## src/rtl/lut_adder_pkg.sv

```systemverilog
// Shared definitions for the LUT-based bit-serial adder: FSM state
// encoding and the 3-input truth tables of the full-adder cell.
package lut_adder_pkg;

    typedef enum logic [1:0] {
        IDLE = 2'd0,
        RUN  = 2'd1,
        DONE = 2'd2
    } state_t;

    // Truth tables indexed by {a, b, cin}.
    localparam logic [7:0] LUT_SUM_INIT   = 8'h96;  // a ^ b ^ cin
    localparam logic [7:0] LUT_CARRY_INIT = 8'hE8;  // majority(a, b, cin)

    // Evaluate a 3-input lookup table.
    function automatic logic lut3(input logic [7:0] init, input logic [2:0] idx);
        return init[idx];
    endfunction

endpackage

```

## src/rtl/lut_full_adder.sv

```systemverilog
// One full-adder cell built from two 3-input LUTs whose contents are
// supplied as parameters.
module lut_full_adder
    import lut_adder_pkg::*;
#(
    parameter logic [7:0] SUM_INIT   = LUT_SUM_INIT,
    parameter logic [7:0] CARRY_INIT = LUT_CARRY_INIT
) (
    input  logic A,
    input  logic B,
    input  logic CIN,
    output logic S,
    output logic COUT
);

    logic [2:0] w_idx;

    assign w_idx = {A, B, CIN};
    assign S     = lut3(SUM_INIT, w_idx);
    assign COUT  = lut3(CARRY_INIT, w_idx);

endmodule

```

## src/rtl/lut_serial_adder.sv

```systemverilog
// Bit-serial adder/subtractor: one LUT full-adder cell evaluated per clock,
// LSB first, with the carry held in a flip-flop between bits. The result
// registers only update when an operation completes.
module lut_serial_adder #(
    parameter int WIDTH = 8
) (
    input  logic             CLK,
    input  logic             RST,
    input  logic             START,
    input  logic             SUB,
    input  logic [WIDTH-1:0] A,
    input  logic [WIDTH-1:0] B,
    input  logic             CIN,
    output logic             BUSY,
    output logic             DONE,
    output logic [WIDTH-1:0] S,
    output logic             COUT,
    output logic             OVF
);

    // The DONE state literal shares its name with the DONE port, so the
    // states are always referenced through the package scope.
    import lut_adder_pkg::state_t;
    import lut_adder_pkg::LUT_SUM_INIT;
    import lut_adder_pkg::LUT_CARRY_INIT;

    localparam int              CNT_W    = $clog2(WIDTH);
    localparam logic [CNT_W-1:0] LAST_BIT = CNT_W'(WIDTH - 1);

    state_t           r_state;
    state_t           w_state_next;
    logic             w_busy;
    logic             w_done;

    logic [WIDTH-1:0] r_a;
    logic [WIDTH-1:0] r_b;
    logic             r_carry;
    logic [CNT_W-1:0] r_cnt;
    logic [WIDTH-2:0] r_res;       // sum bits produced so far, MSB-aligned
    logic [WIDTH-1:0] r_s;
    logic             r_cout;
    logic             r_ovf;

    logic             w_sum;
    logic             w_cout;
    logic             w_last;
    logic [WIDTH-1:0] w_res_next;

    lut_full_adder #(
        .SUM_INIT   (LUT_SUM_INIT),
        .CARRY_INIT (LUT_CARRY_INIT)
    ) u_fa (
        .A    (r_a[0]),
        .B    (r_b[0]),
        .CIN  (r_carry),
        .S    (w_sum),
        .COUT (w_cout)
    );

    assign w_last     = (r_cnt == LAST_BIT);
    // New sum bit enters at the top; after WIDTH bits the LSB lands at bit 0.
    assign w_res_next = {w_sum, r_res};

    // State register.
    // NOTE: sequential state uses non-blocking assignments so every flop
    // samples pre-edge values regardless of block evaluation order.
    always_ff @(posedge CLK or posedge RST) begin
        if (RST) begin
            r_state <= lut_adder_pkg::IDLE;
        end else begin
            r_state <= w_state_next;
        end
    end

    // Next-state decode and status outputs.
    // NOTE: every output of this block gets a default first; a path that
    // leaves one unassigned would infer a latch.
    always_comb begin
        w_state_next = r_state;
        w_busy       = 1'b0;
        w_done       = 1'b0;
        unique case (r_state)
            lut_adder_pkg::IDLE: begin
                if (START) w_state_next = lut_adder_pkg::RUN;
            end
            lut_adder_pkg::RUN: begin
                w_busy = 1'b1;
                if (w_last) w_state_next = lut_adder_pkg::DONE;
            end
            lut_adder_pkg::DONE: begin
                w_done       = 1'b1;
                w_state_next = lut_adder_pkg::IDLE;
            end
            default: w_state_next = lut_adder_pkg::IDLE;
        endcase
    end

    // Operand capture, per-bit evaluation and result load.
    // NOTE: the datapath and result registers are reset as well, so a reset
    // mid-operation clears the visible result instead of leaving stale data.
    always_ff @(posedge CLK or posedge RST) begin
        if (RST) begin
            r_a     <= '0;
            r_b     <= '0;
            r_carry <= 1'b0;
            r_cnt   <= '0;
            r_res   <= '0;
            r_s     <= '0;
            r_cout  <= 1'b0;
            r_ovf   <= 1'b0;
        end else begin
            unique case (r_state)
                lut_adder_pkg::IDLE: begin
                    if (START) begin
                        // Subtraction is A + ~B + 1; CIN is ignored then.
                        r_a     <= A;
                        r_b     <= SUB ? ~B : B;
                        r_carry <= SUB ? 1'b1 : CIN;
                        r_cnt   <= '0;
                    end
                end
                lut_adder_pkg::RUN: begin
                    r_a     <= r_a >> 1;
                    r_b     <= r_b >> 1;
                    r_carry <= w_cout;
                    r_cnt   <= r_cnt + 1'b1;
                    r_res   <= w_res_next[WIDTH-1:1];
                    if (w_last) begin
                        // r_carry is the carry into the MSB during the last bit.
                        r_s    <= w_res_next;
                        r_cout <= w_cout;
                        r_ovf  <= w_cout ^ r_carry;
                    end
                end
                default: ;
            endcase
        end
    end

    assign BUSY = w_busy;
    assign DONE = w_done;
    assign S    = r_s;
    assign COUT = r_cout;
    assign OVF  = r_ovf;

endmodule

```

## config.mk

```make
export PLATFORM = asap7
export DESIGN_NAME = lut_serial_adder
export DESIGN_NICKNAME = d
export VERILOG_FILES = /design/src/rtl/lut_adder_pkg.sv /design/src/rtl/lut_full_adder.sv /design/src/rtl/lut_serial_adder.sv
export SDC_FILE = /design/constraint.sdc
export NUM_CORES = 1
export LEC_CHECK = 0
export ABC_AREA = 1
export BUFFER_PORTS_ARGS = -buffer_cell BUFx4_ASAP7_75t_R
export CAP_MARGIN = 40
export CORE_MARGIN = 1.5
export CORE_UTILIZATION = 40
export CORNER = TC
export CTS_CLUSTER_DIAMETER = 30
export CTS_CLUSTER_SIZE = 24
export DETAILED_ROUTE_END_ITERATION = 10
export GPL_ROUTABILITY_DRIVEN = 0
export PLACE_DENSITY = 0.72
export SETUP_SLACK_MARGIN = 5.0
export SYNTH_ARGS = -nofsm -noshare
export SYNTH_HDL_FRONTEND = slang
export SYNTH_HIERARCHICAL = 1
export SYNTH_MINIMUM_KEEP_SIZE = 0
export SYNTH_SLANG_ARGS = --single-unit
```

## constraint.sdc

```tcl
# times in ps, capacitances in fF
create_clock -name CLK -period 230 [get_ports CLK]
set_clock_uncertainty 5 [all_clocks]
set_input_delay 46 -clock CLK [delete_from_list [all_inputs] [get_ports CLK]]
set_output_delay 46 -clock CLK [all_outputs]
set_load 2 [all_outputs]
```

==> flow_summary.toml, run 1 <==
[run_status]
status = "finished with violations"
violations = "setup timing"

[power_and_ir_drop]
irDropWorstVdd_v = 0.00680
netSwitchingFraction = 0.445
p_switching_mw = 0.580
clockPowerShare = 0.075
power_frac_seq = 0.278
power_density_nw_per_um2 = 28300
power.total_mw = 1.30
p_int_mw = 0.724
p_leak_nw = 32.7
combPwrFrac = 0.647

[layout]
drive_gt1_frac = 0.337
antenna_cells = 0
nets = 370
area_growth_syn_to_layout_pct = 30.4

[sta]
slew_headroom = 0.618
fmax_mhz = 4180
holdWs_ps = 8.07
hold_violations = 0
fin_ws_ps = -9.29
rsz0062_at_grt = "true"
setup_violations = 11
min_period_ps = 239
worst_slew_pin_slew_ps = 122
slew_viol_final = 0
fin_crit_sh = 1.04

[die]
die_h_um = 12.4
start_util = 0.413
placementRows = 34
dieArea_um2 = 154
io_pins = 33
coreArea_um2 = 85.8
fp.dieW_um = 12.4

[min_path]
holdPathStages = 3
whs_endpoint = "r_a[7]$_DFFE_PP0P_"
hold_start = "A[7]"
hp-class = "in2reg"

[cts]
h-tree-depth = 2
cts_tree = "done"
cts.path.max_buffers = 2
clock-sinks = 39
cts.clk_slew.worst_paths_ps = 37
clk_latency_ps = 54
cts_root_buf = "BUFx2"
cts_made_buffers = 5

[grt]
grt_pass1_vias = 2248
grt_max_degree = 40
grt_pass1_wl_um = 1000
grtUsageTotal = 0.0499
overflow = 0

[detailed_routing]
drtAntennaViolNets = 0
wl_per_cell_um = 1.42
drt_wl_total_um = 594
drc_errors = 0
routed_via_density = 5.46
num_vias = 2281
drt_iter0_drc = 61
drt_pass1_iterations = 3

[yosys]
yosysTopAreaCell = "DFFASRHQNx1"
synthTopCellsByArea = "DFFASRHQNx1, NAND2x1, OAI21x1"
synthCells = 246
async_flop_share = 1.00
ys_seq_area_frac = 0.418
synthFlopType = "DFFASRHQNx1"
synthTopCellsByCount = "NAND2x1, DFFASRHQNx1, INVx1, OAI21x1, NOR2x1"
syn-cell-area_um2 = 35.4
synth_top_area_frac = 0.418
synth_most_common_cell = "NAND2x1"
avgSynthCellArea_um2 = 0.144
synth_cell_types = 28
ys_ff_latch = 39
yosysWarnings = 33

[critical_path]
crit_fanout = 4
critical_path_arrival_ps = 271
critical_path_class = "reg2reg"
ff2ff_path_depth = 7
cp_data_required_time_ps = 262
crit_path_max_incr_delay_ps = 74
crit_slowest_cell = "DFFASRHQNx1"
cpMostUsedCell = "BUFx3"
cp-end-kind = "register"
critPathLaunchType = "register"
reg2reg_to = "r_carry$_DFFE_PP0P_"
rr_startpoint = "r_state[0]$_DFFE_PP0P_"
crit_chain = "BUFx3 -> BUFx3 -> AOI21x1 -> BUFx6f -> BUFx3 -> OAI21x1 -> NOR2x1"
reg2reg_slack_ps = -9

[job]
drv_cap = 0

[placed_design]
io_buffers = 32
hpwl_um = 420
==> cells by family (layout without fill, tap and decap cells) <==
family | after synthesis | after routing | share of synthesized area
flops | 39 | 39 | 0.418
other cells | 1 | 39 | 0.00124
buf+inv | 53 | 119 | 0.0993
simple gates | 95 | 95 | 0.285
compound gates | 48 | 48 | 0.152
xor+xnor | 10 | 10 | 0.0453
==> worst max-delay path, delay by kind of cell, from the launching register on <==
kind / cells / cell delay, ps
buf+inv: 4 / 99
flops: 1 / 74
compound gates: 2 / 32
simple gates: 1 / 11
==> power groups by stage <==
stage / combinational [mW] / sequential, mW / clock (mW)
global placement: 0.726 / 0.368 / 0
global route: 0.885 / 0.368 / 0.106
finish: 0.844 / 0.362 / 0.0981
floorplan: 0.628 / 0.363 / 0
detailed placement: 0.733 / 0.370 / 0
CTS: 0.776 / 0.363 / 0.101
==> state kept, by name, indices dropped and copies added, names as in the netlist <==
signal,cells
S,8
r_a,8
r_b,8
r_res,7
r_cnt,3
r_state,2
COUT,1
OVF,1
r_carry,1
==> worst max-delay path by stage <==
stage | start | to | slack (ps) | cells after the start
6_report | r_state[0]$_DFFE_PP0P_ | r_carry$_DFFE_PP0P_ | -9 | 7
5_1_grt | r_state[1]$_DFFE_PP0P_ | BUSY | -19 | 4
4_1_cts | r_state[1]$_DFFE_PP0P_ | DONE | -18 | 3
3_5_place_dp | r_carry$_DFFE_PP0P_ | OVF$_DFFE_PP0P_ | 5 | 6
3_3_place_gp | r_carry$_DFFE_PP0P_ | OVF$_DFFE_PP0P_ | 10 | 6
2_1_floorplan | r_state[1]$_DFFE_PP0P_ | OVF$_DFFE_PP0P_ | -0.2 | 5
==> stage by stage <==
step                      worst slack [ps]   util  area [um2]  TNS [ps]  cells
after floorplan                     -0.229      -        37.4    -0.915    284
after global placement                10.2  0.502        43.0         0    392
after detailed placement              4.58  0.502        43.0         0    392
after CTS                            -17.7  0.519        44.5      -139    406
after global routing                 -19.2  0.538        46.2      -186    418
final                                -9.29  0.538        46.2     -38.9    418
==> cell usage in the layout (no fill, tap or decap), types with 6 or more instances in the layout <==
cell,count
DFFASRHQNx1,39
TIEHIx1,39
NAND2x1,36
INVx1,35
BUFx4,30
OAI21x1,29
BUFx3,26
NOR2x1,24
NAND2x2,13
BUFx6f,11
NAND3x1,10
AOI21x1,9
AO21x1,8
XOR2x2,8
NOR2x2,7
BUFx2,6
==> cell type report <==
class,instances,area (um2)
Fill cell,439,39.6
Multi-Input combinational cell,153,17.5
Sequential cell,39,14.8
Timing Repair Buffer,71,7.70
Tap cell,68,1.98
Inverter,40,1.95
Tie cell,39,1.71
Clock buffer,6,0.437
Clock inverter,2,0.146
==> metal layers <==
metal  wire length [um]  global-route usage  up-vias
M2                  228               0.108     1274
M5                   20              0.0132        0
M7                    0                   0        -
M3                  303               0.102       77
M1                    -                   -      911
M6                    0                   0        0
M4                   42              0.0204       19
==> timing repair <==
item                                   CTS  global route
pin swaps                                0             4
endpoints found under the hold margin    0             0
gates resized for setup                 13            16
gates cloned                             2             0
hold buffers                             0             0
setup buffers                            4            12
setup endpoints to repair                3            39
Note: power is estimated with default switching activity, not from simulation.
==> run 2: changes to the inputs <==
- CTS_BUF_LIST: unset -> BUFx8_ASAP7_75t_R
- PLACE_DENSITY: 0.72 -> unset
==> run 2 against run 1 <==
The flow still finishes with violations (setup timing). Worst hold slack improved by 14 ps. Final cell count decreased by 2.4%. Utilization decreased by 0.39 points. Worst setup slack improved by 6.8 ps.
==> flow_summary.toml, run 2 (synthesized netlist as in run 1, its figures left out) <==
[run_status]
status = "finished with violations"
violations = "setup timing"

[sta]
slew_viol_final = 0
setup_violations = 7
fmax_mhz = 4300
min_period_ps = 232
slew_headroom = 0.770
holdWs_ps = 21.9
hold_violations = 0
rsz0062_at_grt = "true"
fin_tns_setup_ps = -13.4
worst_slew_pin_slew_ps = 73.7
fin_ws_ps = -2.48
fin_crit_sh = 1.01

[min_path]
hp-class = "in2reg"

[critical_path]
crit_fanout = 3
cp_data_required_time_ps = 179
cp-end-kind = "output pin"
critical_path_class = "reg2out"
critical_path_arrival_ps = 181
critPathLaunchType = "register"

[layout]
fin_cells = 408
area_growth_syn_to_layout_pct = 29.5
drive_gt1_frac = 0.318
multi_input_area_um2 = 17.5
fin_area_um2 = 45.8
final_cell_mix = "DFFASRHQNx1, TIEHIx1, INVx1"
nets = 362
nFillCells = 470
antenna_cells = 0
regArea_um2 = 14.8

[die]
placementRows = 34
die_h_um = 12.4
start_util = 0.413
fp.dieW_um = 12.4
coreArea_um2 = 85.8
io_pins = 33
dieArea_um2 = 154

[detailed_routing]
drt_iter0_drc = 30
drt_wl_total_um = 570
drtAntennaViolNets = 0
wl_per_cell_um = 1.40
routed_via_density = 5.47
drt_pass1_iterations = 2
num_vias = 2231
drc_errors = 0

[cts]
cts_made_buffers = 5
cts_root_buf = "BUFx8"
clock-sinks = 39
cts_tree = "done"
cts.clk_slew.worst_paths_ps = 15
cts.path.max_buffers = 2
h-tree-depth = 2
clk_latency_ps = 47
hold_buffers = 0

[grt]
grt_pass1_vias = 2178
m2_usage = 0.109
grt_use_m3 = 0.0946
m4_usage = 0.0212
grt_max_degree = 40
overflow = 0
grt_pass1_wl_um = 994
grtUsageTotal = 0.0493
grt.busiest_layer = "M2"

[placed_design]
io_buffers = 32
dp.cells = 389
pre_cts_ws_ps = 0.947
hpwl_um = 414
placed_area_um2 = 42.9

[job]
drv_cap = 0

[power_and_ir_drop]
irDropWorstVdd_v = 0.00716
power_density_nw_per_um2 = 28600
p_leak_nw = 32.4
-- run 2: cell count changes in the layout (fill, tap and decap cells not counted), moves of 3 or more --
cell    before  now
BUFx2        6    0
BUFx8        0    5
BUFx6f      11   15
BUFx3       26   16
INVx3        3    0
-- run 2: per-layer routing --
layer	vias to the layer above	wire, um
M1	893	-
M2	1254	219
M3	66	282
M4	18	44
M5	0	24
M6	0	0
M7	-	0
-- run 2: worst paths after layout --
path                                              from                  to  slack (ps)  cells after the start
worst max-delay path            r_state[0]$_DFFE_PP0P_                BUSY          -2                      3
worst min-delay path                              A[7]  r_a[7]$_DFFE_PP0P_          22                      3
worst max register to register  r_state[1]$_DFFE_PP0P_    S[5]$_DFFE_PP0P_          -2                      6
worst min register to register      r_b[7]$_DFFE_PP0P_  r_b[7]$_DFFE_PP0P_          53                      1
max in group asynchronous                          RST  r_a[0]$_DFFE_PP0P_         166                      3
min in group asynchronous                          RST  r_b[3]$_DFFE_PP0P_          29                      3
-- run 2: timing repair --
item	in CTS	in global routing
gates resized for setup	16	11
gates cloned	1	1
pin swaps	1	11
setup buffers	5	6
hold endpoints to repair	0	0
endpoints found under the setup margin	20	35
-- run 2: power by group --
group | switching [mW] | total [mW] | internal (mW) | leakage, nW
Sequential | 0.0501 | 0.367 | 0.317 | 6.49
Clock | 0.0631 | 0.138 | 0.0749 | 1.22
Combinational | 0.451 | 0.804 | 0.353 | 24.6
Total | 0.564 | 1.31 | 0.744 | 32.4
-- run 2: area by class of cell --
cell class                 instances  share of cell area
timing repair buffer              63               0.153
clock buffer                       5              0.0191
sequential                        39               0.323
inverter                          40              0.0413
clock inverter                     1            0.000954
tie                               39              0.0372
multi-input combinational        153               0.382
tap                               68              0.0433
-- run 2: per-stage QoR --
step	total power, mW	utilization
final	1.31	0.535
after global routing	1.37	0.535
after CTS	1.28	0.523
after detailed placement	1.09	0.500
after global placement	1.09	0.500
after floorplan	0.991	-
-- run 2: worst max-delay path: stages, from the launching register on --
cell         delay (ps)
DFFASRHQNx1          70
BUFx3                30
NOR2x2               14
BUFx6f               19
==> run 3: changes to the inputs <==
- CORE_UTILIZATION: 40 -> 54
- PLACE_DENSITY: unset -> 0.89
==> run 3 against run 2 <==
The flow still finishes with violations (setup timing). Register-to-register slack improved by 2 ps. Sequential power grew 2%. Die area shrank 20%. Via count increased by 0.99%. Highest routed layer unchanged.
==> flow_summary.toml, run 3 (synthesized netlist as in run 1, its figures left out) <==
[run_status]
status = "finished with violations"
violations = "setup timing"

[grt]
grt_pass1_vias = 2258
grtUsageTotal = 0.0618
m4_usage = 0.0229
grt.busiest_layer = "M2"
m2_usage = 0.131
grt_max_degree = 40
grt_pass1_wl_um = 1010
grt_use_m3 = 0.127
overflow = 0

[cts]
h-tree-depth = 2
cts_tree = "done"
cts.path.max_buffers = 2
cts.clk_slew.worst_paths_ps = 17
clk_latency_ps = 48
cts_made_buffers = 5
clock-sinks = 39
cts_root_buf = "BUFx8"

[critical_path]
ff2ff_path_depth = 7
crit_fanout = 2
reg2reg_slack_ps = -0.4
critPathLaunchType = "register"
critical_path_arrival_ps = 180
critical_path_class = "reg2out"
cp_data_required_time_ps = 179
cp-end-kind = "output pin"
rr_startpoint = "r_state[0]$_DFFE_PP0P_"
reg2reg_to = "r_carry$_DFFE_PP0P_"

[layout]
final_cell_mix = "DFFASRHQNx1, TIEHIx1, INVx1"
area_growth_syn_to_layout_pct = 30.9
antenna_cells = 0
nets = 363
drive_gt1_frac = 0.350
fin_area_um2 = 46.3

[sta]
slew_viol_final = 0
fin_crit_sh = 1.00
worst_slew_pin_slew_ps = 121
rsz0062_at_grt = "true"
fmax_mhz = 4330
hold_violations = 0
min_period_ps = 231
fin_tns_setup_ps = -1.12
fin_ws_ps = -0.742
holdWs_ps = 20.9
slew_headroom = 0.623
setup_violations = 2

[detailed_routing]
drt_pass1_iterations = 2
num_vias = 2253
routed_via_density = 5.62
drt_iter0_drc = 13
wl_per_cell_um = 1.52
drt_wl_total_um = 610
drc_errors = 0
drtAntennaViolNets = 0

[power_and_ir_drop]
netSwitchingFraction = 0.435
power_density_nw_per_um2 = 29400
power_frac_seq = 0.274
p_leak_nw = 33.4
clockPowerShare = 0.125
irDropWorstVdd_v = 0.00750
p_int_mw = 0.770
combPwrFrac = 0.601
p_switching_mw = 0.593

[die]
fp.dieW_um = 11.1
die_h_um = 11.1
start_util = 0.562
coreArea_um2 = 63.0
dieArea_um2 = 123
io_pins = 33
placementRows = 29

[min_path]
holdPathStages = 3
hp-class = "in2reg"
whs_endpoint = "r_a[7]$_DFFE_PP0P_"
hold_start = "A[7]"

[placed_design]
pre_cts_ws_ps = -0.647
placed_area_um2 = 42.4
hpwl_um = 430
io_buffers = 32

[job]
drv_cap = 0
-- run 3: cell count changes in the layout (fill, tap and decap cells not counted), moves of 2 or more --
cell	previous run	this run
BUFx3	16	19
BUFx6f	15	11
BUFx8	5	7
NAND2x1	35	26
NAND2x2	14	23
-- run 3: power groups by stage --
stage / sequential [mW] / combinational (mW) / clock (mW)
floorplan: 0.363 / 0.628 / 0
global placement: 0.379 / 0.697 / 0
detailed placement: 0.381 / 0.708 / 0
CTS: 0.374 / 0.750 / 0.173
global route: 0.379 / 0.860 / 0.180
finish: 0.373 / 0.819 / 0.171
-- run 3: timing repair --
item	CTS	global route
setup buffers	9	3
hold buffers	0	0
cloned	0	3
setup endpoints to repair	9	35
pin swaps	5	6
gates resized for setup	10	28
-- run 3: stage by stage --
stage | power [mW] | util | instances
3_3_place_gp | 1.08 | 0.673 | 378
6_report | 1.36 | 0.735 | 401
2_1_floorplan | 0.991 | - | 284
3_5_place_dp | 1.09 | 0.673 | 378
5_1_grt | 1.42 | 0.735 | 401
4_1_cts | 1.30 | 0.710 | 395
-- run 3: worst max path at each step --
stage | depth (start not counted) | start | slack, ps | end
detailed placement | 6 | r_state[0]$_DFFE_PP0P_ | -0.6 | r_carry$_DFFE_PP0P_
CTS | 3 | r_state[1]$_DFFE_PP0P_ | -5 | DONE
global placement | 6 | r_state[0]$_DFFE_PP0P_ | 3 | r_carry$_DFFE_PP0P_
floorplan | 5 | r_state[1]$_DFFE_PP0P_ | -0.2 | OVF$_DFFE_PP0P_
finish | 4 | r_state[1]$_DFFE_PP0P_ | -0.7 | BUSY
global route | 4 | r_state[1]$_DFFE_PP0P_ | -6 | BUSY
-- run 3: metal layers --
layer | routed length, um | vias to the layer above
M7 | 0 | -
M6 | 0 | 0
M5 | 21 | 0
M4 | 51 | 16
M3 | 326 | 97
M2 | 210 | 1243
M1 | - | 897
-- run 3: worst max-delay path: stages (launching register included) --
cell         delay, ps
DFFASRHQNx1         64
BUFx3               27
INVx4                9
NOR2x2              13
BUFx6f              19
-- run 3: layout make-up --
type | instances | area, um2
multi-input cells | 153 | 18.0
fillers | 286 | 16.7
flip-flops and latches | 39 | 14.8
repair buffers | 63 | 6.82
inverters | 40 | 1.95
tie cells | 39 | 1.71
well taps | 58 | 1.69
clock buffers | 7 | 1.22
repair inverters | 1 | 0.117
clock inverters | 1 | 0.0437
